Note: the PDK is modified. The flow below ran on IHP SG13G2 with a modified .lib file, in which the cells' delays, pin capacitances and power were randomly rescaled. The results are therefore not those of the original IHP SG13G2. The other PDK files (.lef, .gds, wire RC) are unchanged.

**src/rtl/fcmp_arb_if.sv**
```systemverilog
// Bus bundle for the two-requester float-compare arbiter: two request
// channels and one result channel.
interface fcmp_arb_if;
  logic        req0_valid;
  logic        req0_ready;
  logic [1:0]  req0_op;
  logic [31:0] req0_x1;
  logic [31:0] req0_x2;

  logic        req1_valid;
  logic        req1_ready;
  logic [1:0]  req1_op;
  logic [31:0] req1_x1;
  logic [31:0] req1_x2;

  logic        resp_valid;
  logic        resp_ready;
  logic [31:0] resp_data;
  logic        resp_id;

  modport master (
    output req0_valid, req0_op, req0_x1, req0_x2,
    input  req0_ready,
    output req1_valid, req1_op, req1_x1, req1_x2,
    input  req1_ready,
    input  resp_valid, resp_data, resp_id,
    output resp_ready
  );

  modport slave (
    input  req0_valid, req0_op, req0_x1, req0_x2,
    output req0_ready,
    input  req1_valid, req1_op, req1_x1, req1_x2,
    output req1_ready,
    output resp_valid, resp_data, resp_id,
    input  resp_ready
  );
endinterface

```
**src/rtl/fcmp_arb.sv**
```systemverilog
// Two requesters share one single-precision compare datapath (feq/flt/fle)
// and a one-entry result register, arbitrated round-robin.
module fcmp_arb (
  input  logic        clk,
  input  logic        rstn,
  fcmp_arb_if.slave   bus,
  output logic        dbg_full,
  output logic        dbg_last_grant
);

  // Handshake: a channel transfers on any rising edge where valid & ready;
  // the sender holds valid and payload stable until that edge, and ready
  // never depends on payload.

  typedef enum logic {
    S_EMPTY = 1'b0,
    S_FULL  = 1'b1
  } state_e;

  state_e      state;
  logic        last_grant;
  logic [31:0] data_q;
  logic        id_q;

  logic        slot_free;
  logic        grant0;
  logic        grant1;
  logic        xfer;

  logic [1:0]  sel_op;
  logic [31:0] sel_x1;
  logic [31:0] sel_x2;
  logic [31:0] key1;
  logic [31:0] key2;
  logic        outcome;

  // Monotonic unsigned key: both zeros collapse to the midpoint, positives
  // sit above it, negatives below with magnitude order inverted.
  function automatic logic [31:0] fkey(input logic [31:0] v);
    logic [31:0] k;
    if (v[30:0] == 31'd0)
      k = {1'b1, 31'd0};
    else if (!v[31])
      k = {1'b1, v[30:0]};
    else
      k = {1'b0, ~v[30:0]};
    return k;
  endfunction

  assign slot_free = (state == S_EMPTY) | bus.resp_ready;

  always_comb begin
    grant0 = 1'b0;
    grant1 = 1'b0;
    if (rstn && slot_free) begin
      if (bus.req0_valid && !bus.req1_valid) begin
        grant0 = 1'b1;
      end else if (!bus.req0_valid && bus.req1_valid) begin
        grant1 = 1'b1;
      end else if (bus.req0_valid && bus.req1_valid) begin
        if (last_grant) grant0 = 1'b1;
        else            grant1 = 1'b1;
      end
    end
  end

  assign xfer = grant0 | grant1;

  always_comb begin
    if (grant1) begin
      sel_op = bus.req1_op;
      sel_x1 = bus.req1_x1;
      sel_x2 = bus.req1_x2;
    end else begin
      sel_op = bus.req0_op;
      sel_x1 = bus.req0_x1;
      sel_x2 = bus.req0_x2;
    end
  end

  assign key1 = fkey(sel_x1);
  assign key2 = fkey(sel_x2);

  always_comb begin
    outcome = 1'b0;
    case (sel_op)
      2'b00:   outcome = (key1 == key2);
      2'b01:   outcome = (key1 <  key2);
      2'b10:   outcome = (key1 <= key2);
      default: outcome = 1'b0;
    endcase
  end

  // Result register FSM; a drain and a transfer in the same cycle keep it
  // FULL with the new result, giving one compare per cycle.
  always_ff @(posedge clk or negedge rstn) begin
    if (!rstn) begin
      state      <= S_EMPTY;
      data_q     <= 32'd0;
      id_q       <= 1'b0;
      last_grant <= 1'b1;
    end else begin
      if (xfer) begin
        data_q     <= {31'd0, outcome};
        id_q       <= grant1;
        last_grant <= grant1;
      end
      case (state)
        S_EMPTY: if (xfer) state <= S_FULL;
        S_FULL:  if (!xfer && bus.resp_ready) state <= S_EMPTY;
        default: state <= S_EMPTY;
      endcase
    end
  end

  assign bus.req0_ready = grant0;
  assign bus.req1_ready = grant1;
  assign bus.resp_valid = (state == S_FULL);
  assign bus.resp_data  = data_q;
  assign bus.resp_id    = id_q;

  assign dbg_full       = (state == S_FULL);
  assign dbg_last_grant = last_grant;

endmodule

```
**src/flat_wrapper.sv**
```systemverilog
// flat-port wrapper written by rule: the top's interface ports become plain ports
module fcmp_arb_flat 
  (clk, rstn, dbg_full, dbg_last_grant, bus_req0_valid, bus_req0_op, bus_req0_x1, bus_req0_x2, bus_req0_ready, bus_req1_valid, bus_req1_op, bus_req1_x1, bus_req1_x2, bus_req1_ready, bus_resp_valid, bus_resp_data, bus_resp_id, bus_resp_ready);
  fcmp_arb_if bus_i ();
  input  logic clk;
  input  logic rstn;
  output logic dbg_full;
  output logic dbg_last_grant;
  input wire logic [$bits(bus_i.req0_valid)-1:0] bus_req0_valid;
  input wire logic [$bits(bus_i.req0_op)-1:0] bus_req0_op;
  input wire logic [$bits(bus_i.req0_x1)-1:0] bus_req0_x1;
  input wire logic [$bits(bus_i.req0_x2)-1:0] bus_req0_x2;
  output wire logic [$bits(bus_i.req0_ready)-1:0] bus_req0_ready;
  input wire logic [$bits(bus_i.req1_valid)-1:0] bus_req1_valid;
  input wire logic [$bits(bus_i.req1_op)-1:0] bus_req1_op;
  input wire logic [$bits(bus_i.req1_x1)-1:0] bus_req1_x1;
  input wire logic [$bits(bus_i.req1_x2)-1:0] bus_req1_x2;
  output wire logic [$bits(bus_i.req1_ready)-1:0] bus_req1_ready;
  output wire logic [$bits(bus_i.resp_valid)-1:0] bus_resp_valid;
  output wire logic [$bits(bus_i.resp_data)-1:0] bus_resp_data;
  output wire logic [$bits(bus_i.resp_id)-1:0] bus_resp_id;
  input wire logic [$bits(bus_i.resp_ready)-1:0] bus_resp_ready;
  assign bus_i.req0_valid = bus_req0_valid;
  assign bus_i.req0_op = bus_req0_op;
  assign bus_i.req0_x1 = bus_req0_x1;
  assign bus_i.req0_x2 = bus_req0_x2;
  assign bus_req0_ready = bus_i.req0_ready;
  assign bus_i.req1_valid = bus_req1_valid;
  assign bus_i.req1_op = bus_req1_op;
  assign bus_i.req1_x1 = bus_req1_x1;
  assign bus_i.req1_x2 = bus_req1_x2;
  assign bus_req1_ready = bus_i.req1_ready;
  assign bus_resp_valid = bus_i.resp_valid;
  assign bus_resp_data = bus_i.resp_data;
  assign bus_resp_id = bus_i.resp_id;
  assign bus_i.resp_ready = bus_resp_ready;
  fcmp_arb u_core (.clk(clk), .rstn(rstn), .bus(bus_i), .dbg_full(dbg_full), .dbg_last_grant(dbg_last_grant));
endmodule
```
**config.mk**
```make
export PLATFORM = ihp-sg13g2
export DESIGN_NAME = fcmp_arb_flat
export DESIGN_NICKNAME = d
export VERILOG_FILES = /design/src/rtl/fcmp_arb_if.sv /design/src/rtl/fcmp_arb.sv /design/src/flat_wrapper.sv
export SDC_FILE = /design/constraint.sdc
export NUM_CORES = 1
export LEC_CHECK = 0
export BUFFER_PORTS_ARGS = -buffer_cell sg13g2_buf_2
export CAP_MARGIN = 25
export CORE_MARGIN = 20
export CORE_UTILIZATION = 55
export CTS_CLUSTER_DIAMETER = 200
export CTS_CLUSTER_SIZE = 4
export DETAILED_ROUTE_END_ITERATION = 16
export GPL_TIMING_DRIVEN = 0
export LIB_FILES = /design/modified/sg13g2_stdcell_typ_1p20V_25C.lib
export PLACE_DENSITY = 0.82
export SYNTH_ARGS = -nofsm -noshare
export SYNTH_HDL_FRONTEND = slang
export SYNTH_SLANG_ARGS = --single-unit
```
**constraint.sdc**
```tcl
create_clock -name clk -period 4.5 [get_ports clk]
set_clock_uncertainty 0.15 [all_clocks]
set_input_delay 0.675 -clock clk [delete_from_list [all_inputs] [get_ports clk]]
set_output_delay 0.675 -clock clk [all_outputs]
set_load 0.01 [all_outputs]
```
**ihp-sg13g2_excerpts/config.mk**
```make
# From ihp-sg13g2/config.mk (excerpt)
# A value set with ?= is a default, which the design's own settings replace.
export DONT_USE_CELLS += \
sg13g2_lgcp_1 \
sg13g2_sighold \
sg13g2_slgcp_1 \
sg13g2_dfrbp_2
export CORE_MARGIN ?= 17.5
export PLACE_DENSITY ?= 0.65
export MIN_ROUTING_LAYER    ?= Metal2
export MAX_ROUTING_LAYER    ?= Metal5
```
**ihp-sg13g2_excerpts/tech.lef**
```lef
# From ihp-sg13g2/lef/sg13g2_tech.lef (excerpt)
LAYER Metal2
  TYPE ROUTING ;
  DIRECTION VERTICAL ;
  PITCH 0.48 ;
  WIDTH 0.20 ;
END Metal2
LAYER Metal3
  TYPE ROUTING ;
  DIRECTION HORIZONTAL ;
  PITCH 0.42 ;
  WIDTH 0.20 ;
END Metal3
LAYER Metal4
  TYPE ROUTING ;
  DIRECTION VERTICAL ;
  PITCH 0.48 ;
  WIDTH 0.20 ;
END Metal4
LAYER Metal5
  TYPE ROUTING ;
  DIRECTION HORIZONTAL ;
  PITCH 0.42 ;
  WIDTH 0.20 ;
END Metal5
# From ihp-sg13g2/lef/sg13g2_stdcell.lef (excerpt)
SITE CoreSite
  CLASS CORE ;
  SIZE 0.48 BY 3.78 ;
END CoreSite
```
**ihp-sg13g2_excerpts/setRC.tcl**
```tcl
# From ihp-sg13g2/setRC.tcl (excerpt)
# Resistance in kohm and capacitance in pF, per um of wire. Final timing uses extracted values instead.
set_layer_rc -layer Metal2 -resistance 2.53519E-03 -capacitance 1.69121E-04
set_layer_rc -layer Metal3 -resistance 1.54329E-03 -capacitance 1.82832E-04
set_layer_rc -layer Metal4 -resistance 6.31424E-04 -capacitance 1.66454E-04
set_layer_rc -layer Metal5 -resistance 6.84051E-04 -capacitance 8.57431E-05
set_wire_rc -signal -resistance 2.07259E-03 -capacitance 1.73072E-04
set_wire_rc -clock -resistance 2.48603E-03 -capacitance 1.44812E-04
```
**ihp-sg13g2_excerpts/modified/cells.lib**
```liberty
/* modified .lib: these are not the original PDK's values */
/* Excerpt of the modified library that the flow read. It holds, for a selection of cell families,
   the type with the most instances after synthesis of the first run. It also covers part of the
   worst setup path after layout of the first run. Delay tables are given for some arcs of that
   path, cut to the rows and columns near its slews and loads. Where several tables fit an arc's
   edges, the slowest sets its delay; tables that set no delay on this path are left out. The other
   tables are samples, cut to their first index points. Other cells, attributes and tables are
   omitted. */
/* /design/modified/sg13g2_stdcell_typ_1p20V_25C.lib (modified) */
library (sg13g2_stdcell_typ_1p20V_25C) {
  delay_model : table_lookup;
  capacitive_load_unit (1,pf);
  leakage_power_unit : "1pW";
  time_unit : "1ns";
  voltage_unit : "1V";
  input_threshold_pct_fall : 50;
  input_threshold_pct_rise : 50;
  nom_voltage : 1.2;
  output_threshold_pct_fall : 50;
  output_threshold_pct_rise : 50;
  slew_lower_threshold_pct_fall : 20;
  slew_lower_threshold_pct_rise : 20;
  slew_upper_threshold_pct_fall : 80;
  slew_upper_threshold_pct_rise : 80;
  power_lut_template (POWER_7x7ds1) {
    variable_1 : input_transition_time;
    variable_2 : total_output_net_capacitance;
  }
  lu_table_template (TIMING_DELAY_7x7ds1) {
    variable_1 : input_net_transition;
    variable_2 : total_output_net_capacitance;
  }
  cell (sg13g2_a21oi_1) {
    area : 9.072;
    pin (Y) {
      direction : "output";
      function : "!((A1*A2)+B1)";
      timing () {
        related_pin : "A2";
        timing_sense : negative_unate;
        timing_type : combinational;
        cell_rise (TIMING_DELAY_7x7ds1) {
          index_1 ("0.0186, 0.0966");
          index_2 ("0.001, 0.0234");
          values ( \
            "0.0395608, 0.134245", \
            "0.0598496, 0.158139" \
          );
        }
      }
    }
    pin (A1) {
      direction : "input";
      capacitance : 0.00235086;
      rise_capacitance : 0.00232902;
      fall_capacitance : 0.0023727;
    }
    pin (A2) {
      direction : "input";
      capacitance : 0.0023786;
      rise_capacitance : 0.00241474;
      fall_capacitance : 0.00234246;
    }
    pin (B1) {
      direction : "input";
      capacitance : 0.00224507;
      rise_capacitance : 0.00230006;
      fall_capacitance : 0.00219008;
    }
  }
  cell (sg13g2_a221oi_1) {
    area : 14.5152;
    cell_leakage_power : 110.499;
    pin (Y) {
      direction : "output";
      function : "!((A1*A2)+(B1*B2)+C1)";
      internal_power () {
        related_pin : "C1";
        rise_power (POWER_7x7ds1) {
          index_1 ("0.0186, 0.0966");
          index_2 ("0.001, 0.0234");
          values ( \
            "0.00417348, 0.0045234", \
            "0.00401302, 0.00425577" \
          );
        }
      }
    }
    pin (A1) {
      direction : "input";
      capacitance : 0.00231391;
      rise_capacitance : 0.00229417;
      fall_capacitance : 0.00233364;
    }
    pin (A2) {
      direction : "input";
      capacitance : 0.00234193;
      rise_capacitance : 0.00237959;
      fall_capacitance : 0.00230427;
    }
    pin (B1) {
      direction : "input";
      capacitance : 0.00228113;
      rise_capacitance : 0.00227464;
      fall_capacitance : 0.00228762;
    }
    pin (B2) {
      direction : "input";
      capacitance : 0.00235606;
      rise_capacitance : 0.00240649;
      fall_capacitance : 0.00230563;
    }
    pin (C1) {
      direction : "input";
      capacitance : 0.0022276;
      rise_capacitance : 0.00228803;
      fall_capacitance : 0.00216718;
    }
  }
  cell (sg13g2_and2_1) {
    area : 9.072;
    cell_leakage_power : 114.216;
    pin (X) {
      direction : "output";
      function : "(A*B)";
      timing () {
        related_pin : "A";
        timing_sense : positive_unate;
        timing_type : combinational;
        cell_rise (TIMING_DELAY_7x7ds1) {
          index_1 ("0.0186, 0.0966");
          index_2 ("0.001, 0.0234, 0.039");
          values ( \
            "0.0464082, 0.0945574, 0.125149", \
            "0.068941, 0.117772, 0.14831" \
          );
        }
      }
    }
    pin (A) {
      direction : "input";
      capacitance : 0.00256799;
      rise_capacitance : 0.00256981;
      fall_capacitance : 0.00256615;
    }
    pin (B) {
      direction : "input";
      capacitance : 0.00256148;
      rise_capacitance : 0.00261539;
      fall_capacitance : 0.00250757;
    }
  }
  cell (sg13g2_buf_1) {
    area : 7.2576;
    cell_leakage_power : 55.1585;
    pin (X) {
      direction : "output";
      function : "A";
    }
    pin (A) {
      direction : "input";
      capacitance : 0.00181071;
      rise_capacitance : 0.00183418;
      fall_capacitance : 0.00178724;
    }
  }
  cell (sg13g2_buf_2) {
    area : 9.072;
    pin (X) {
      direction : "output";
      function : "A";
      timing () {
        related_pin : "A";
        timing_sense : positive_unate;
        timing_type : combinational;
        cell_fall (TIMING_DELAY_7x7ds1) {
          index_1 ("0.0186, 0.0966");
          index_2 ("0.001, 0.0468, 0.078");
          values ( \
            "0.0494486, 0.0992801, 0.127742", \
            "0.0788362, 0.129721, 0.158251" \
          );
        }
      }
    }
    pin (A) {
      direction : "input";
      capacitance : 0.00209541;
      rise_capacitance : 0.0021304;
      fall_capacitance : 0.00206042;
    }
  }
  cell (sg13g2_dfrbpq_1) {
    area : 48.9888;
    cell_leakage_power : 449.254;
    pin (Q) {
      direction : "output";
      function : "IQ";
      timing () {
        related_pin : "CLK";
        timing_sense : non_unate;
        timing_type : rising_edge;
        cell_rise (TIMING_DELAY_7x7ds1) {
          index_1 ("0.0186, 0.0966");
          index_2 ("0.001, 0.0234");
          values ( \
            "0.115671, 0.163951", \
            "0.143473, 0.192179" \
          );
        }
      }
    }
    pin (CLK) {
      direction : "input";
      capacitance : 0.00293586;
      rise_capacitance : 0.00314751;
      fall_capacitance : 0.00268893;
    }
    pin (D) {
      direction : "input";
      capacitance : 0.0015048;
      rise_capacitance : 0.0014941;
      fall_capacitance : 0.0015155;
    }
    pin (RESET_B) {
      direction : "input";
      capacitance : 0.00539186;
      rise_capacitance : 0.00540239;
      fall_capacitance : 0.00538308;
    }
    ff (IQ,IQN) {
      clear : "RESET_B'";
      clocked_on : "CLK";
      next_state : "D";
    }
  }
  cell (sg13g2_inv_1) {
    area : 5.4432;
    cell_leakage_power : 63.6332;
    pin (Y) {
      direction : "output";
      function : "!(A)";
      timing () {
        related_pin : "A";
        timing_sense : negative_unate;
        timing_type : combinational;
        cell_rise (TIMING_DELAY_7x7ds1) {
          index_1 ("0.0186, 0.0966");
          index_2 ("0.001, 0.0234, 0.039");
          values ( \
            "0.0180969, 0.0747093, 0.112761", \
            "0.0350534, 0.112094, 0.151661" \
          );
        }
      }
    }
    pin (A) {
      direction : "input";
      capacitance : 0.00255203;
      rise_capacitance : 0.00259809;
      fall_capacitance : 0.00250598;
    }
  }
  cell (sg13g2_mux2_1) {
    area : 18.144;
    cell_leakage_power : 184.754;
    pin (X) {
      direction : "output";
      function : "(!S*A0)+(S*A1)";
      timing () {
        related_pin : "A0";
        timing_sense : positive_unate;
        timing_type : combinational;
        cell_rise (TIMING_DELAY_7x7ds1) {
          index_1 ("0.0186, 0.0966");
          index_2 ("0.001, 0.0234, 0.039");
          values ( \
            "0.0878716, 0.166418, 0.21579", \
            "0.127371, 0.206288, 0.255768" \
          );
        }
      }
      internal_power () {
        related_pin : "S";
        rise_power (POWER_7x7ds1) {
          index_1 ("0.0186, 0.0966, 0.174");
          index_2 ("0.001, 0.0234, 0.039");
          values ( \
            "0.00980291, 0.010214, 0.0102437", \
            "0.00970426, 0.0100945, 0.0101575", \
            "0.00967057, 0.00998431, 0.0100508" \
          );
        }
      }
    }
    pin (A0) {
      direction : "input";
      capacitance : 0.00230786;
      rise_capacitance : 0.0023431;
      fall_capacitance : 0.00227261;
    }
    pin (A1) {
      direction : "input";
      capacitance : 0.00239423;
      rise_capacitance : 0.00242933;
      fall_capacitance : 0.00235913;
    }
    pin (S) {
      direction : "input";
      capacitance : 0.00419176;
      rise_capacitance : 0.00423017;
      fall_capacitance : 0.00415334;
    }
  }
  cell (sg13g2_nand2_1) {
    area : 7.2576;
    cell_leakage_power : 47.1224;
    pin (Y) {
      direction : "output";
      function : "!(A*B)";
    }
    pin (A) {
      direction : "input";
      capacitance : 0.00259734;
      rise_capacitance : 0.00263488;
      fall_capacitance : 0.0025598;
    }
    pin (B) {
      direction : "input";
      capacitance : 0.00268031;
      rise_capacitance : 0.00278643;
      fall_capacitance : 0.00257418;
    }
  }
  cell (sg13g2_nand4_1) {
    area : 10.8864;
    pin (Y) {
      direction : "output";
      function : "!(A*B*C*D)";
      timing () {
        related_pin : "A";
        timing_sense : negative_unate;
        timing_type : combinational;
        cell_fall (TIMING_DELAY_7x7ds1) {
          index_1 ("0.0186, 0.0966, 0.174");
          index_2 ("0.001, 0.0234");
          values ( \
            "0.0394281, 0.162985", \
            "0.0574658, 0.185956", \
            "0.0701751, 0.208894" \
          );
        }
      }
    }
    pin (A) {
      direction : "input";
      capacitance : 0.00258393;
      rise_capacitance : 0.00261222;
      fall_capacitance : 0.00255562;
    }
    pin (B) {
      direction : "input";
      capacitance : 0.00270931;
      rise_capacitance : 0.00279628;
      fall_capacitance : 0.00262232;
    }
    pin (C) {
      direction : "input";
      capacitance : 0.00272616;
      rise_capacitance : 0.00282458;
      fall_capacitance : 0.00262775;
    }
    pin (D) {
      direction : "input";
      capacitance : 0.00269941;
      rise_capacitance : 0.00280914;
      fall_capacitance : 0.00258968;
    }
  }
  cell (sg13g2_nor2_1) {
    area : 7.2576;
    cell_leakage_power : 63.0219;
    pin (Y) {
      direction : "output";
      function : "!(A+B)";
    }
    pin (A) {
      direction : "input";
      capacitance : 0.00264539;
      rise_capacitance : 0.0026206;
      fall_capacitance : 0.00267019;
    }
    pin (B) {
      direction : "input";
      capacitance : 0.00253958;
      rise_capacitance : 0.00260371;
      fall_capacitance : 0.00247545;
    }
  }
  cell (sg13g2_nor4_1) {
    area : 10.8864;
    pin (Y) {
      direction : "output";
      function : "!(A+B+C+D)";
      timing () {
        related_pin : "A";
        timing_sense : negative_unate;
        timing_type : combinational;
        cell_rise (TIMING_DELAY_7x7ds1) {
          index_1 ("0.0186, 0.0966, 0.174, 0.3294");
          index_2 ("0.001, 0.0234, 0.039");
          values ( \
            "0.108918, 0.359646, 0.532012", \
            "0.132691, 0.384153, 0.556955", \
            "0.148531, 0.402303, 0.575447", \
            "0.170159, 0.434429, 0.608125" \
          );
        }
      }
    }
    pin (A) {
      direction : "input";
      capacitance : 0.00259847;
      rise_capacitance : 0.00256859;
      fall_capacitance : 0.00262835;
    }
    pin (B) {
      direction : "input";
      capacitance : 0.00261261;
      rise_capacitance : 0.00260467;
      fall_capacitance : 0.00262054;
    }
    pin (C) {
      direction : "input";
      capacitance : 0.00258593;
      rise_capacitance : 0.00259797;
      fall_capacitance : 0.00257388;
    }
    pin (D) {
      direction : "input";
      capacitance : 0.00246435;
      rise_capacitance : 0.00254428;
      fall_capacitance : 0.00238444;
    }
  }
  cell (sg13g2_o21ai_1) {
    area : 9.072;
    cell_leakage_power : 60.7872;
    pin (Y) {
      direction : "output";
      function : "!((A1+A2)*B1)";
      timing () {
        related_pin : "B1";
        timing_sense : negative_unate;
        timing_type : combinational;
        when : "(!A1 * A2)";
        cell_rise (TIMING_DELAY_7x7ds1) {
          index_1 ("0.0186, 0.0966");
          index_2 ("0.001, 0.0234");
          values ( \
            "0.0238523, 0.0945153", \
            "0.0454927, 0.134003" \
          );
        }
      }
    }
    pin (A1) {
      direction : "input";
      capacitance : 0.00262981;
      rise_capacitance : 0.00270206;
      fall_capacitance : 0.00255756;
    }
    pin (A2) {
      direction : "input";
      capacitance : 0.00260567;
      rise_capacitance : 0.00275148;
      fall_capacitance : 0.00245985;
    }
    pin (B1) {
      direction : "input";
      capacitance : 0.00250351;
      rise_capacitance : 0.0025737;
      fall_capacitance : 0.00243332;
    }
  }
  cell (sg13g2_or2_1) {
    area : 9.072;
    cell_leakage_power : 89.6181;
    pin (X) {
      direction : "output";
      function : "(A+B)";
      timing () {
        related_pin : "A";
        timing_sense : positive_unate;
        timing_type : combinational;
        cell_rise (TIMING_DELAY_7x7ds1) {
          index_1 ("0.0186, 0.0966");
          index_2 ("0.001, 0.0234, 0.039");
          values ( \
            "0.0620034, 0.134575, 0.182351", \
            "0.102883, 0.176031, 0.223865" \
          );
        }
      }
    }
    pin (A) {
      direction : "input";
      capacitance : 0.00229594;
      rise_capacitance : 0.00228715;
      fall_capacitance : 0.00230472;
    }
    pin (B) {
      direction : "input";
      capacitance : 0.00213632;
      rise_capacitance : 0.00218453;
      fall_capacitance : 0.0020881;
    }
  }
  cell (sg13g2_tielo) {
    area : 7.2576;
    cell_leakage_power : 27.1886;
    pin (L_LO) {
      direction : "output";
      function : "0";
    }
  }
  cell (sg13g2_xnor2_1) {
    area : 14.5152;
    cell_leakage_power : 126.599;
    pin (Y) {
      direction : "output";
      function : "!(A^B)";
      timing () {
        related_pin : "A";
        timing_sense : non_unate;
        timing_type : combinational;
        cell_rise (TIMING_DELAY_7x7ds1) {
          index_1 ("0.0186, 0.0966, 0.174");
          index_2 ("0.001, 0.0234");
          values ( \
            "0.0380773, 0.13049", \
            "0.0573565, 0.153008", \
            "0.069333, 0.172457" \
          );
        }
      }
      internal_power () {
        related_pin : "B";
        rise_power (POWER_7x7ds1) {
          index_1 ("0.0186, 0.0966, 0.174");
          index_2 ("0.001, 0.0234");
          values ( \
            "0.0093865, 0.00934749", \
            "0.00898861, 0.00917464", \
            "0.0089952, 0.00919109" \
          );
        }
      }
    }
    pin (A) {
      direction : "input";
      capacitance : 0.00494718;
      rise_capacitance : 0.00497638;
      fall_capacitance : 0.00491797;
    }
    pin (B) {
      direction : "input";
      capacitance : 0.00447771;
      rise_capacitance : 0.00449646;
      fall_capacitance : 0.00445897;
    }
  }
}
```
(results with the modified .lib)
; ---- The excerpt's cells in the synthesized netlist of the first run
[synth_cells_by_type]
columns = cell, n, area_um2
row1 = xnor2_1, 70, 1016.1
row2 = mux2_1, 66, 1197.5
row3 = buf_1, 44, 319.3
row4 = nand2_1, 39, 283.0
row5 = o21ai_1, 36, 326.6
row6 = nor2_1, 34, 246.8
row7 = a221oi_1, 31, 450.0
row8 = nor4_1, 31, 337.5
row9 = a21oi_1, 28, 254.0
row10 = inv_1, 26, 141.5
row11 = buf_2, 25, 226.8
row12 = and2_1, 18, 163.3
row13 = nand4_1, 11, 119.8
row14 = or2_1, 7, 63.5
row15 = dfrbpq_1, 4, 196.0
row16 = tielo, 1, 7.3
row17 = other types (20), 240, 3105.4
row18 = all cells, 711, 8454.2

; ---- Worst setup path after layout of the first run, arc by arc
; With extracted wires. A load is pins plus wire; the timer also models wire resistance, so a delay can differ from the table's value at that load.
[layout_path_start]
kind = input to register
port_arrival_ns = 0.6750
[layout_arcs]
columns = cell, arc, edges, wire_delay_in_ns, input_slew_ns, fanout, load_pF, cell_delay_ns
row1 = buf_2, A to X, fall to fall, 0.0000, 0.0001, 1, 0.0049, 0.0467
row2 = nand2b_2, A_N to Y, fall to fall, 0.0001, 0.0166, 3, 0.0129, 0.0760
row3 = nand4_1, C to Y, fall to rise, 0.0002, 0.0363, 1, 0.0092, 0.0450
row4 = buf_8, A to X, rise to rise, 0.0001, 0.0432, 7, 0.0775, 0.0781
row5 = buf_16, A to X, rise to rise, 0.0026, 0.0415, 3, 0.0244, 0.0580
row6 = buf_1, A to X, rise to rise, 0.0003, 0.0170, 8, 0.0696, 0.1962
row7 = buf_8, A to X, rise to rise, 0.0015, 0.2325, 3, 0.0321, 0.1169
row8 = buf_1, A to X, rise to rise, 0.0007, 0.0310, 8, 0.0595, 0.1787
row9 = buf_4, A to X, rise to rise, 0.0009, 0.1997, 3, 0.0302, 0.1413
row10 = buf_1, A to X, rise to rise, 0.0003, 0.0423, 8, 0.0575, 0.1781
row11 = buf_2, A to X, rise to rise, 0.0010, 0.1931, 3, 0.0159, 0.1180
row12 = buf_1, A to X, rise to rise, 0.0001, 0.0393, 8, 0.0466, 0.1523
row13 = nand3_1, C to Y, rise to fall, 0.0006, 0.1576, 1, 0.0058, 0.0885
row14 = a21oi_1, A2 to Y, fall to rise, 0.0001, 0.0548, 1, 0.0035, 0.0598
row15 = a22oi_1, B1 to Y, rise to fall, 0.0000, 0.0452, 1, 0.0049, 0.0467
row16 = o21ai_1, B1 to Y, fall to rise, 0.0000, 0.0551, 2, 0.0090, 0.0623
row17 = nand4_1, A to Y, rise to fall, 0.0001, 0.1122, 2, 0.0116, 0.1220
row18 = nor4_1, A to Y, fall to rise, 0.0002, 0.1145, 1, 0.0037, 0.1666
row19 = a21o_1, A2 to X, rise to rise, 0.0000, 0.1179, 1, 0.0042, 0.0971
row20 = a21o_1, B1 to X, rise to rise, 0.0000, 0.0254, 1, 0.0051, 0.0489
[layout_capture]
arrival_ns = 2.7611
required_time_ns = 4.3886
path_slack_ns = 1.6275

(results with the modified .lib)
==> results.md, run 1 <==
* Leading area contributor after synthesis: mux2_1
* Clock share of power at 5.1%
* Commonest cells post-synth: xnor2_1 (70), xor2_1 (69), mux2_1 (66)
* Area contributors post-synth: mux2_1 (14%), xnor2_1 (12%), xor2_1 (12%), a221oi_1 (5.3%), nor4_1 (4.0%)
* Critical path arrival at 2.76 ns
* CTS Root Cell: buf_4
* Sequential power share at 9.5%
* Metal3 WL at 13.3 mm
* Most used DFF post-synth: dfrbpq_1
* Syn Area/Cell at 11.9 sq um
* Dpl cell area at 10100 sq um
* RSZ-0062 raised after global routing: no
* PortBufs at 131
* Final period util at 63.8%
* Hold WC Path Type: reg2reg
* Gate power share at 85.3%
* Max-fanout violation count at 0
* Fillers at 816
* Cell internal pwr at 337 uW
* Die span in x at 164 um
* # resized after CTS at 0
* Post-Syn Area at 8460 sq um
* Mapped Cells at 711
* Row cnt at 32
* Netlist cell types at 36
* Num CTS Buffers at 3
* Leak at 0.189 uW
* Initial antenna violation count at 0
* VDD IR max at 1420 uV
* Status: finished clean
* Area delta synth->final at 20.5%
* CTS Buffer Depth at 2
* Synth top area share at 14.2%
* Yosys warning count at 1
* Core Area at 14900 sq um
* Via count at 6359
* Util after Layout at 68.3%
* Clock Latency Late Sink at 0.12 ns
* Max-cap violations at 0
* Final Critical Period at 2.87 ns
* Drt first pass iters at 5
* Fmax at 348 MHz
* Setup CP Type: in2reg
* Top Layer Used: Metal5
* Max-slew violation count at 0
* CTS tree: done
* CP Launch Type: input port
* Wire per inst at 34.4 um
* Switching share of total power at 46.1%
* Ports at 175
* Total track usage at 15.4%
* Total die area at 26900 sq um
* Rel. slew slack at 86.5%
* Overall Power at 626 uW
* Wirelength, routed at 31.4 mm
* CTS H-tree depth at 1
* Metal2 wire length at 13.8 mm
* Fin nets at 1053
* Worst hold margin at 0.0838 ns
* CTS Hold Buffers Added at 0
* Share of cells above drive strength 1 at 20.9%
* Final Setup Violations at 0
* Dpl hpwl at 27.5 mm
* Sinks on Clock Net at 4
* Switching power total at 289 uW
* Most common cell in the netlist: xnor2_1
* Worst slew pin tran at 0.340 ns
* Vias in the first global route at 6064
* Via density at 6.96
* Post-CTS Setup Bufs at 0
* Worst Path Required at 4.39 ns
* Metal4 routed WL at 4.17 mm
* # Taps at 0
* Setup TNS at 0 ns
* #FFs+latches synth at 4
* Share of the yosys chip area belonging to registers at 2.32%
* Grt ovf at 0
* Initial DRC count at 588
* Die H at 164 um
* Clock transition at path regs at 0.02 ns
* Initial Utilization at 56.7%
* Fin. Hold Viols at 0
* Pwr Density at 61.4 nW/um^2
* RePlAce Congestion at 0.606
* ANT nets after route at 0
* # DRC at 0
* Largest net degree at the start of global routing at 9
* First-pass GRT wire length at 45.6 mm
* CP Max Fanout at 8
* CP Capture Type: flop
* Final Instance Area at 10200 sq um
* Ant diodes at 0
## path summary, 6_finish.rpt
| check | startpoint | to | cells after the start | slack [ns] |
|---|---|---|---|---|
| worst max register to register | u_core.dbg_last_grant | u_core.bus.resp_data[0] | 19 | 2.11 |
| worst max-delay path | bus_resp_ready | u_core.bus.resp_data[0] | 20 | 1.63 |
| max in group asynchronous | rstn | u_core.bus.resp_valid | 1 | 3.62 |
| worst min-delay path | u_core.bus.resp_id | u_core.bus.resp_id | 1 | 0.08 |
| worst min register to register | u_core.bus.resp_id | u_core.bus.resp_id | 1 | 0.08 |
| min in group asynchronous | rstn | u_core.bus.resp_data[0] | 1 | 0.57 |
## cell usage in the layout, fill, tap and decap left out, types with 5 or more instances in the layout
cell type,n
xnor2_1,70
nor4_1,31
tielo,31
o21ai_1,36
xor2_1,69
nor2b_1,10
buf_4,14
nor3_1,19
nand3_1,26
buf_1,83
a21oi_1,28
buf_8,11
nand3b_1,6
and3_1,5
and4_1,10
a21o_1,13
nand2b_1,22
mux2_1,66
inv_1,26
or2_1,7
buf_2,156
nand4_1,11
nand2_1,39
and2_1,18
nor2_1,34
a22oi_1,23
a221oi_1,31
## layout make-up
type / instances / area, sq um / area share (%)
multi-input combinational: 587 / 7080 / 69.5
inverter: 27 / 160 / 1.57
sequential: 4 / 196 / 1.92
buffer: 92 / 1010 / 9.92
tie: 31 / 225 / 2.21
clock buffer: 3 / 43.5 / 0.427
timing repair buffer: 170 / 1470 / 14.4
## kinds of logic after synthesis
family | synth area share [%]
buffers and inverters | 13.8
and+or+nand+nor | 28.2
AOI/OAI and AO/OA | 17.1
xor gates and xnor gates | 23.9
other | 0.0858
DFF | 2.32
muxes | 14.6
## worst max-delay path, stage by stage
cell      delay [ns]
buf_2           0.05
nand2b_2        0.08
nand4_1         0.05
buf_8           0.08
buf_16          0.06
buf_1           0.20
buf_8           0.12
buf_1           0.18
buf_4           0.14
buf_1           0.18
buf_2           0.12
buf_1           0.15
nand3_1         0.09
a21oi_1         0.06
a22oi_1         0.05
o21ai_1         0.06
nand4_1         0.12
nor4_1          0.17
a21o_1          0.10
a21o_1          0.05
## metrics by stage
step / setup slack (ns) / instances
4_1_cts: 1.68 / 914
5_1_grt: 1.52 / 914
6_report: 1.63 / 914
2_1_floorplan: 2.47 / 741
3_3_place_gp: 2.03 / 872
3_5_place_dp: 1.56 / 911
## routing by layer
layer / up-vias / global-route usage [%]
Metal1: 2864 / -
Metal2: 2936 / 37.1
Metal3: 538 / 23.5
Metal4: 21 / 2.71
Metal5: - / 0
## power groups by stage
stage,Combinational [uW],Clock (uW),Sequential (uW)
4_1_cts,513,32.7,59.7
5_1_grt,566,35.5,60.1
2_1_floorplan,345,0,60.6
3_3_place_gp,484,0,59.2
6_report,534,32.2,59.6
3_5_place_dp,511,0,59.8
## registers in the layout, indices dropped and copies added (netlist names)
name,count
u_core.bus.resp_valid,1
u_core.bus.resp_data,1
u_core.dbg_last_grant,1
u_core.bus.resp_id,1
No activity file was read; power rests on OpenSTA's default activity.
==> run 2: changes to the inputs <==
--- a/config.mk
+++ b/config.mk
@@ -5,16 +5,17 @@
 export SDC_FILE = /design/constraint.sdc
 export NUM_CORES = 1
 export LEC_CHECK = 0
+export ABC_AREA = 1
 export BUFFER_PORTS_ARGS = -buffer_cell sg13g2_buf_2
 export CAP_MARGIN = 25
 export CORE_MARGIN = 20
-export CORE_UTILIZATION = 55
+export CORE_UTILIZATION = 53
 export CTS_CLUSTER_DIAMETER = 200
 export CTS_CLUSTER_SIZE = 4
 export DETAILED_ROUTE_END_ITERATION = 16
 export GPL_TIMING_DRIVEN = 0
 export LIB_FILES = /design/modified/sg13g2_stdcell_typ_1p20V_25C.lib
-export PLACE_DENSITY = 0.82
+export PLACE_DENSITY = 0.85
 export SYNTH_ARGS = -nofsm -noshare
 export SYNTH_HDL_FRONTEND = slang
 export SYNTH_SLANG_ARGS = --single-unit
==> constraint.sdc (replaced) <==
create_clock -name clk -period 2.9 [get_ports clk]
set_clock_uncertainty 0.15 [all_clocks]
set_input_delay 0.435 -clock clk [delete_from_list [all_inputs] [get_ports clk]]
set_output_delay 0.435 -clock clk [all_outputs]
set_load 0.01 [all_outputs]
(results with the modified .lib)
==> results.md, run 2 <==
* Ports at 175 (unchanged)
* Critical path arrival at 2.50 ns (-0.26 ns)
* Overall Power at 1150 uW (+83%)
* Pwr Density at 144 nW/um^2 (+130%)
* Max-cap violations at 0 (unchanged)
* CTS tree: done
* Core Area at 11000 sq um (-26%)
* # Taps at 0 (unchanged)
* Share of the yosys chip area belonging to registers at 3.17% (+0.85 points)
* Die H at 148 um (-9.8%)
* Drt first pass iters at 5 (unchanged)
* Ant diodes at 0 (unchanged)
* RSZ-0062 raised after global routing: no
* Setup CP Type: in2reg
* Netlist cell types at 30 (-17%)
* CTS Buffer Depth at 2 (unchanged)
* Metal2 wire length at 11.1 mm (-19%)
* Dpl cell area at 7910 sq um (-22%)
* Worst slew pin tran at 0.243 ns (-0.0963 ns)
* Most common cell in the netlist: nand2_1
* Crit path from: rstn
* CTS Hold Buffers Added at 0 (unchanged)
* Initial DRC count at 208 (-65%)
* Final Critical Period at 2.62 ns
* Clock transition at path regs at 0.02 ns (about the same)
* Syn Area/Cell at 9.64 sq um (-19%)
* Dpl hpwl at 17.4 mm (-37%)
* Worst Path Required at 2.78 ns (-1.61 ns)
* Area contributors post-synth: nand2b_1 (20%), nand2_1 (20%), xnor2_1 (12%), nand3b_1 (11%), nor2_1 (4.6%)
* Total die area at 21900 sq um (-19%)
* Yosys warning count at 1 (unchanged)
* Mapped Cells at 641 (-9.8%)
* # resized after CTS at 0 (unchanged)
* Metal3 WL at 7.06 mm (-47%)
* Largest net degree at the start of global routing at 9 (unchanged)
* Min-delay src: u_core.bus.resp_id
* Wire per inst at 22.7 um (-34%)
* Fin. Hold Viols at 0 (unchanged)
* Setup TNS at 0 ns (unchanged)
* Status: finished clean
* Num CTS Buffers at 3 (unchanged)
* Most common cell after layout, fill and taps aside: nand2_1
* Commonest cells post-synth: nand2_1 (166), nand2b_1 (134), xnor2_1 (53)
* Rel. slew slack at 90.3% (+3.8 points)
* Leak at 0.119 uW (-37%)
* CTS Root Cell: buf_4
* Grt ovf at 0 (unchanged)
* Share of cells above drive strength 1 at 22.9% (+2.0 points)
* Max-slew violation count at 0 (unchanged)
* Hold WC Path Type: reg2reg
* Reg2reg start: u_core.bus.resp_valid
* Max-fanout violation count at 0 (unchanged)
* CTS H-tree depth at 1 (unchanged)
* Fillers at 661 (-19%)
* Top Layer Used: Metal5
* Final period util at 90.3%
* Die span in x at 148 um (-9.8%)
* CP Max Fanout at 8 (unchanged)
* ANT nets after route at 0 (unchanged)
* Clock Latency Late Sink at 0.12 ns (about the same)
* Fin nets at 986 (-6.4%)
* Post-CTS Setup Bufs at 0 (unchanged)
* Initial Utilization at 56.3% (-0.36 points)
* RePlAce Congestion at 0.568 (-6.2%)
* Via count at 4321 (-32%)
* Row cnt at 27 (-16%)
* Initial antenna violation count at 0 (unchanged)
* Total track usage at 11.6% (-3.7 points)
* Area delta synth->final at 28.8%
* Most used DFF post-synth: dfrbpq_1
* Vias in the first global route at 4081 (-33%)
* Most frequent cells in the layout: nand2_1 (166), buf_2 (153), nand2b_1 (134)
* Wirelength, routed at 19.3 mm (-39%)
* # DRC at 0 (unchanged)
* #FFs+latches synth at 4 (unchanged)
* Post-Syn Area at 6180 sq um (-27%)
* Via density at 5.10 (-27%)
* Metal4 routed WL at 1.06 mm (-75%)
* Final Instance Area at 7950 sq um (-22%)
* Sinks on Clock Net at 4 (unchanged)
* PortBufs at 143 (+9.2%)
* Leading area contributor after synthesis: nand2b_1
* Final Setup Violations at 0 (unchanged)
* Synth top area share at 19.7% (+5.5 points)
* Fmax at 382 MHz
* First-pass GRT wire length at 28.9 mm (-37%)
* CP Launch Type: input port
* VDD IR max at 2650 uV (+87%)
* CP Capture Type: flop
[run 2: cell count changes in the layout (fill, tap and decap cells not counted), sizes merged, moves of 17 or more]
cell	delta
nand2	+130
nand2b	+111
mux2	-68
xor2	-57
nand3b	+46
nor4	-34
a221oi	-31
buf	-24
a22oi	-22
o21ai	-20
nor3	-18
and2	-17
xnor2	-17
[run 2: path summary, 6_finish.rpt]
check | end | slack, ns | depth (start not counted)
worst max register to register | u_core.bus.resp_data[0] | 0.51 | 23
worst max-delay path | u_core.bus.resp_data[0] | 0.28 | 25
max in group asynchronous | u_core.bus.resp_data[0] | 2.27 | 1
min in group asynchronous | u_core.bus.resp_valid | 0.32 | 1
worst min-delay path | u_core.bus.resp_id | 0.07 | 1
worst min register to register | u_core.bus.resp_id | 0.07 | 1
[run 2: logic make-up (layout without fill, tap and decap cells)]
| kind of cell | count (synthesis) | in the layout | share of synthesized area, % |
|---|---|---|---|
| AOI/OAI and AO/OA | 35 | 35 | 5.49 |
| xor gates and xnor gates | 65 | 65 | 15.3 |
| buffers and inverters | 108 | 284 | 15.6 |
| DFF | 4 | 4 | 3.17 |
| other | 1 | 31 | 0.117 |
| and+or+nand+nor | 428 | 428 | 60.4 |
[run 2: critical path: stages]
cell and delay (ns):
buf_2 0.07, inv_1 0.04, a21oi_2 0.04, nand2_2 0.03, buf_8 0.05, buf_1 0.20
buf_4 0.14, buf_1 0.16, nand2b_1 0.06, o21ai_1 0.04, buf_2 0.10, buf_4 0.09
buf_1 0.16, buf_2 0.11, buf_1 0.16, xnor2_1 0.08, nor2_1 0.09, nor2_1 0.05
nor2b_1 0.06, nand4_1 0.08, nor2_1 0.08, nand2_1 0.05, inv_1 0.03, a21oi_1 0.04
a21oi_1 0.05
[run 2: layout make-up]
type                    instances  area [sq um]  share of cell area, %
multi-input cells             528          5010                   63.0
repair buffers                173          1520                   19.0
plain buffers                  65           715                   8.99
inverters                      43           247                   3.10
tie cells                      31           225                   2.83
flip-flops and latches          4           196                   2.46
clock buffers                   3          43.5                  0.547
[run 2: report_power, final]
part / switching [uW] / total, uW / internal [uW]
Combinational: 476 / 999 / 523
Sequential: 6.66 / 98.9 / 92.2
Clock: 14.5 / 49.1 / 34.5
[run 2: metrics by stage]
step	worst slack, ns	utilization (%)	cells	hold WS [ns]
2_1_floorplan	1.12	-	671	0.0828
3_3_place_gp	0.805	70.1	814	0.0692
3_5_place_dp	0.129	72.1	844	0.0706
4_1_cts	0.246	72.5	847	0.0753
5_1_grt	0.0816	72.5	847	0.0815
6_report	0.282	72.5	847	0.0750
[run 2: per-layer routing]
| layer | track usage (%) | up-vias |
|---|---|---|
| Metal4 | 0.639 | 2 |
| Metal2 | 32.7 | 1812 |
| Metal1 | - | 2323 |
| Metal3 | 15.5 | 184 |
| Metal5 | 0 | - |
==> run 3: changes to the inputs <==
--- a/config.mk
+++ b/config.mk
@@ -8,6 +8,7 @@
 export ABC_AREA = 1
 export BUFFER_PORTS_ARGS = -buffer_cell sg13g2_buf_2
 export CAP_MARGIN = 25
+export CORE_ASPECT_RATIO = 1.75
 export CORE_MARGIN = 20
 export CORE_UTILIZATION = 53
 export CTS_CLUSTER_DIAMETER = 200
@@ -16,6 +17,7 @@
 export GPL_TIMING_DRIVEN = 0
 export LIB_FILES = /design/modified/sg13g2_stdcell_typ_1p20V_25C.lib
 export PLACE_DENSITY = 0.85
+export SKIP_LAST_GASP = 1
 export SYNTH_ARGS = -nofsm -noshare
 export SYNTH_HDL_FRONTEND = slang
 export SYNTH_SLANG_ARGS = --single-unit
(results with the modified .lib)
==> results.md, run 3 (same netlist as run 2, synthesis figures left out) <==
* Status: finished clean
* Fin nets at 986 (unchanged)
* Critical path arrival at 2.58 ns (+0.08 ns)
* Drt first pass iters at 5 (unchanged)
* Wire per inst at 23.4 um (+2.9%)
* ANT nets after route at 0 (unchanged)
* Fmax at 367 MHz (-4.0%)
* CTS Buffer Depth at 2 (unchanged)
* Setup CP Type: in2reg
* Largest net degree at the start of global routing at 9 (unchanged)
* Vias in the first global route at 4252 (+4.2%)
* Row cnt at 37 (+37%)
* VDD IR max at 3310 uV (+25%)
* Area delta synth->final at 29.2%
* Setup ws final at 0.172 ns (-0.110 ns)
* FF+latch area at 196 sq um (unchanged)
* CTS Root Cell: buf_8
* Max-slew violation count at 0 (unchanged)
* Worst hold margin at 0.0777 ns (+0.00276 ns)
* Core Area at 11300 sq um (+3.4%)
* Overall Power at 1200 uW (+4.6%)
* # DRC at 0 (unchanged)
* Fillers at 627 (-5.1%)
* Dpl hpwl at 17.9 mm (+2.8%)
* Clock Latency Late Sink at 0.09 ns (-0.03 ns)
* Sinks on Clock Net at 4 (unchanged)
* Die H at 183 um (+24%)
* Final Setup Violations at 0 (unchanged)
* Ports at 175 (unchanged)
* Most common cell after layout, fill and taps aside: nand2_1
* CTS H-tree depth at 1 (unchanged)
* Initial antenna violation count at 0 (unchanged)
* Total die area at 22200 sq um (+1.6%)
* Metal4 routed WL at 1.89 mm (+78%)
* Rel. slew slack at 90.8% (+0.54 points)
* Via count at 4558 (+5.5%)
* Via density at 5.38 (+5.5%)
* Metal2 wire length at 10.8 mm (-3.1%)
* Initial Utilization at 54.5% (-1.8 points)
* Share of cells above drive strength 1 at 22.9% (unchanged)
* CP Capture Type: flop
* CTS tree: done
* Most frequent cells in the layout: nand2_1 (166), buf_2 (153), nand2b_1 (134)
* Clock transition at path regs at 0.01 ns (about the same)
* # resized after CTS at 0 (unchanged)
* Multi-input gate area at 5010 sq um (unchanged)
* Leak at 0.135 uW (+13%)
* Worst Path Required at 2.75 ns (-0.03 ns)
* # Taps at 0 (unchanged)
* Ant diodes at 0 (unchanged)
* Max-fanout violation count at 0 (unchanged)
* RSZ-0062 raised after global routing: no
* Worst slew pin tran at 0.230 ns (-0.0136 ns)
* Max-cap violations at 0 (unchanged)
* Post-CTS Setup Bufs at 0 (unchanged)
* CTS Hold Buffers Added at 0 (unchanged)
* PortBufs at 143 (unchanged)
* RePlAce Congestion at 0.620 (+9.1%)
* Util after Layout at 70.4% (-2.1 points)
* Dpl ws at 0.0885 ns (-0.0403 ns)
* First-pass GRT wire length at 29.8 mm (+3.2%)
* Initial DRC count at 327 (+57%)
* Fin. Hold Viols at 0 (unchanged)
* Hold WC Path Type: reg2reg
* Metal3 WL at 7.13 mm (+0.95%)
* CP Max Fanout at 8 (unchanged)
* Grt ovf at 0 (unchanged)
* Final period util at 94.1% (+3.8 points)
* Setup TNS at 0 ns (unchanged)
* CP Launch Type: input port
* Die span in x at 122 um (-18%)
* Wirelength, routed at 19.8 mm (+2.9%)
* Num CTS Buffers at 3 (unchanged)
* Total track usage at 12.2% (+0.54 points)
* Final Critical Period at 2.73 ns (+0.110 ns)
* Pwr Density at 150 nW/um^2 (+4.2%)
## run 3: cell types whose count changed in the layout (fill, tap and decap cells not counted)
cell	change
buf_4	-3
buf_8	+3
## run 3: worst paths after layout
kind / startpoint / endpoint / slack, ns / cells past startpoint
max: rstn / u_core.bus.resp_data[0] / 0.17 / 24
min: u_core.bus.resp_id / u_core.bus.resp_id / 0.08 / 1
max reg2reg: u_core.bus.resp_valid / u_core.bus.resp_data[0] / 0.44 / 22
min reg2reg: u_core.bus.resp_id / u_core.bus.resp_id / 0.08 / 1
max in group asynchronous: rstn / u_core.bus.resp_valid / 2.23 / 1
min in group asynchronous: rstn / u_core.bus.resp_id / 0.35 / 1
## run 3: power by group
group	switching, uW	internal, uW
logic	490	523
clock network	18.4	69.6
registers	6.59	92.3
## run 3: area by class of cell
type                            count  area share, %
Clock buffer                        3          0.887
Buffer                             65           8.96
Tie cell                           31           2.82
Timing Repair Buffer              173           19.0
Multi-Input combinational cell    528           62.8
Sequential cell                     4           2.46
Inverter                           43           3.09
## run 3: per-layer routing
layer   track usage [%]  vias to the layer above  part of all wire, %
Metal5                0                        -                0.040
Metal4             1.56                        2                  9.5
Metal3             15.2                      228                   36
Metal2             34.0                     2003                   54
Metal1                -                     2325                    -
## run 3: stage by stage
step	std cells	area (sq um)
2_1_floorplan	671	6400
3_3_place_gp	814	7690
3_5_place_dp	844	7910
4_1_cts	847	7980
5_1_grt	847	7980
6_report	847	7980
## run 3: critical path, cell delays in order
cell and delay, ns:
buf_2 0.07, inv_1 0.04, a21oi_2 0.04, nand2_2 0.03
buf_8 0.06, buf_1 0.20, buf_4 0.15, buf_1 0.17
nand2b_1 0.06, o21ai_1 0.04, buf_2 0.11, buf_4 0.09
buf_1 0.16, buf_2 0.11, buf_1 0.15, xnor2_1 0.07
nor2_1 0.10, nand2b_1 0.06, o21ai_1 0.06, nor4_1 0.13
nand2_1 0.08, nor2_2 0.07, a21oi_1 0.05, a21oi_1 0.06
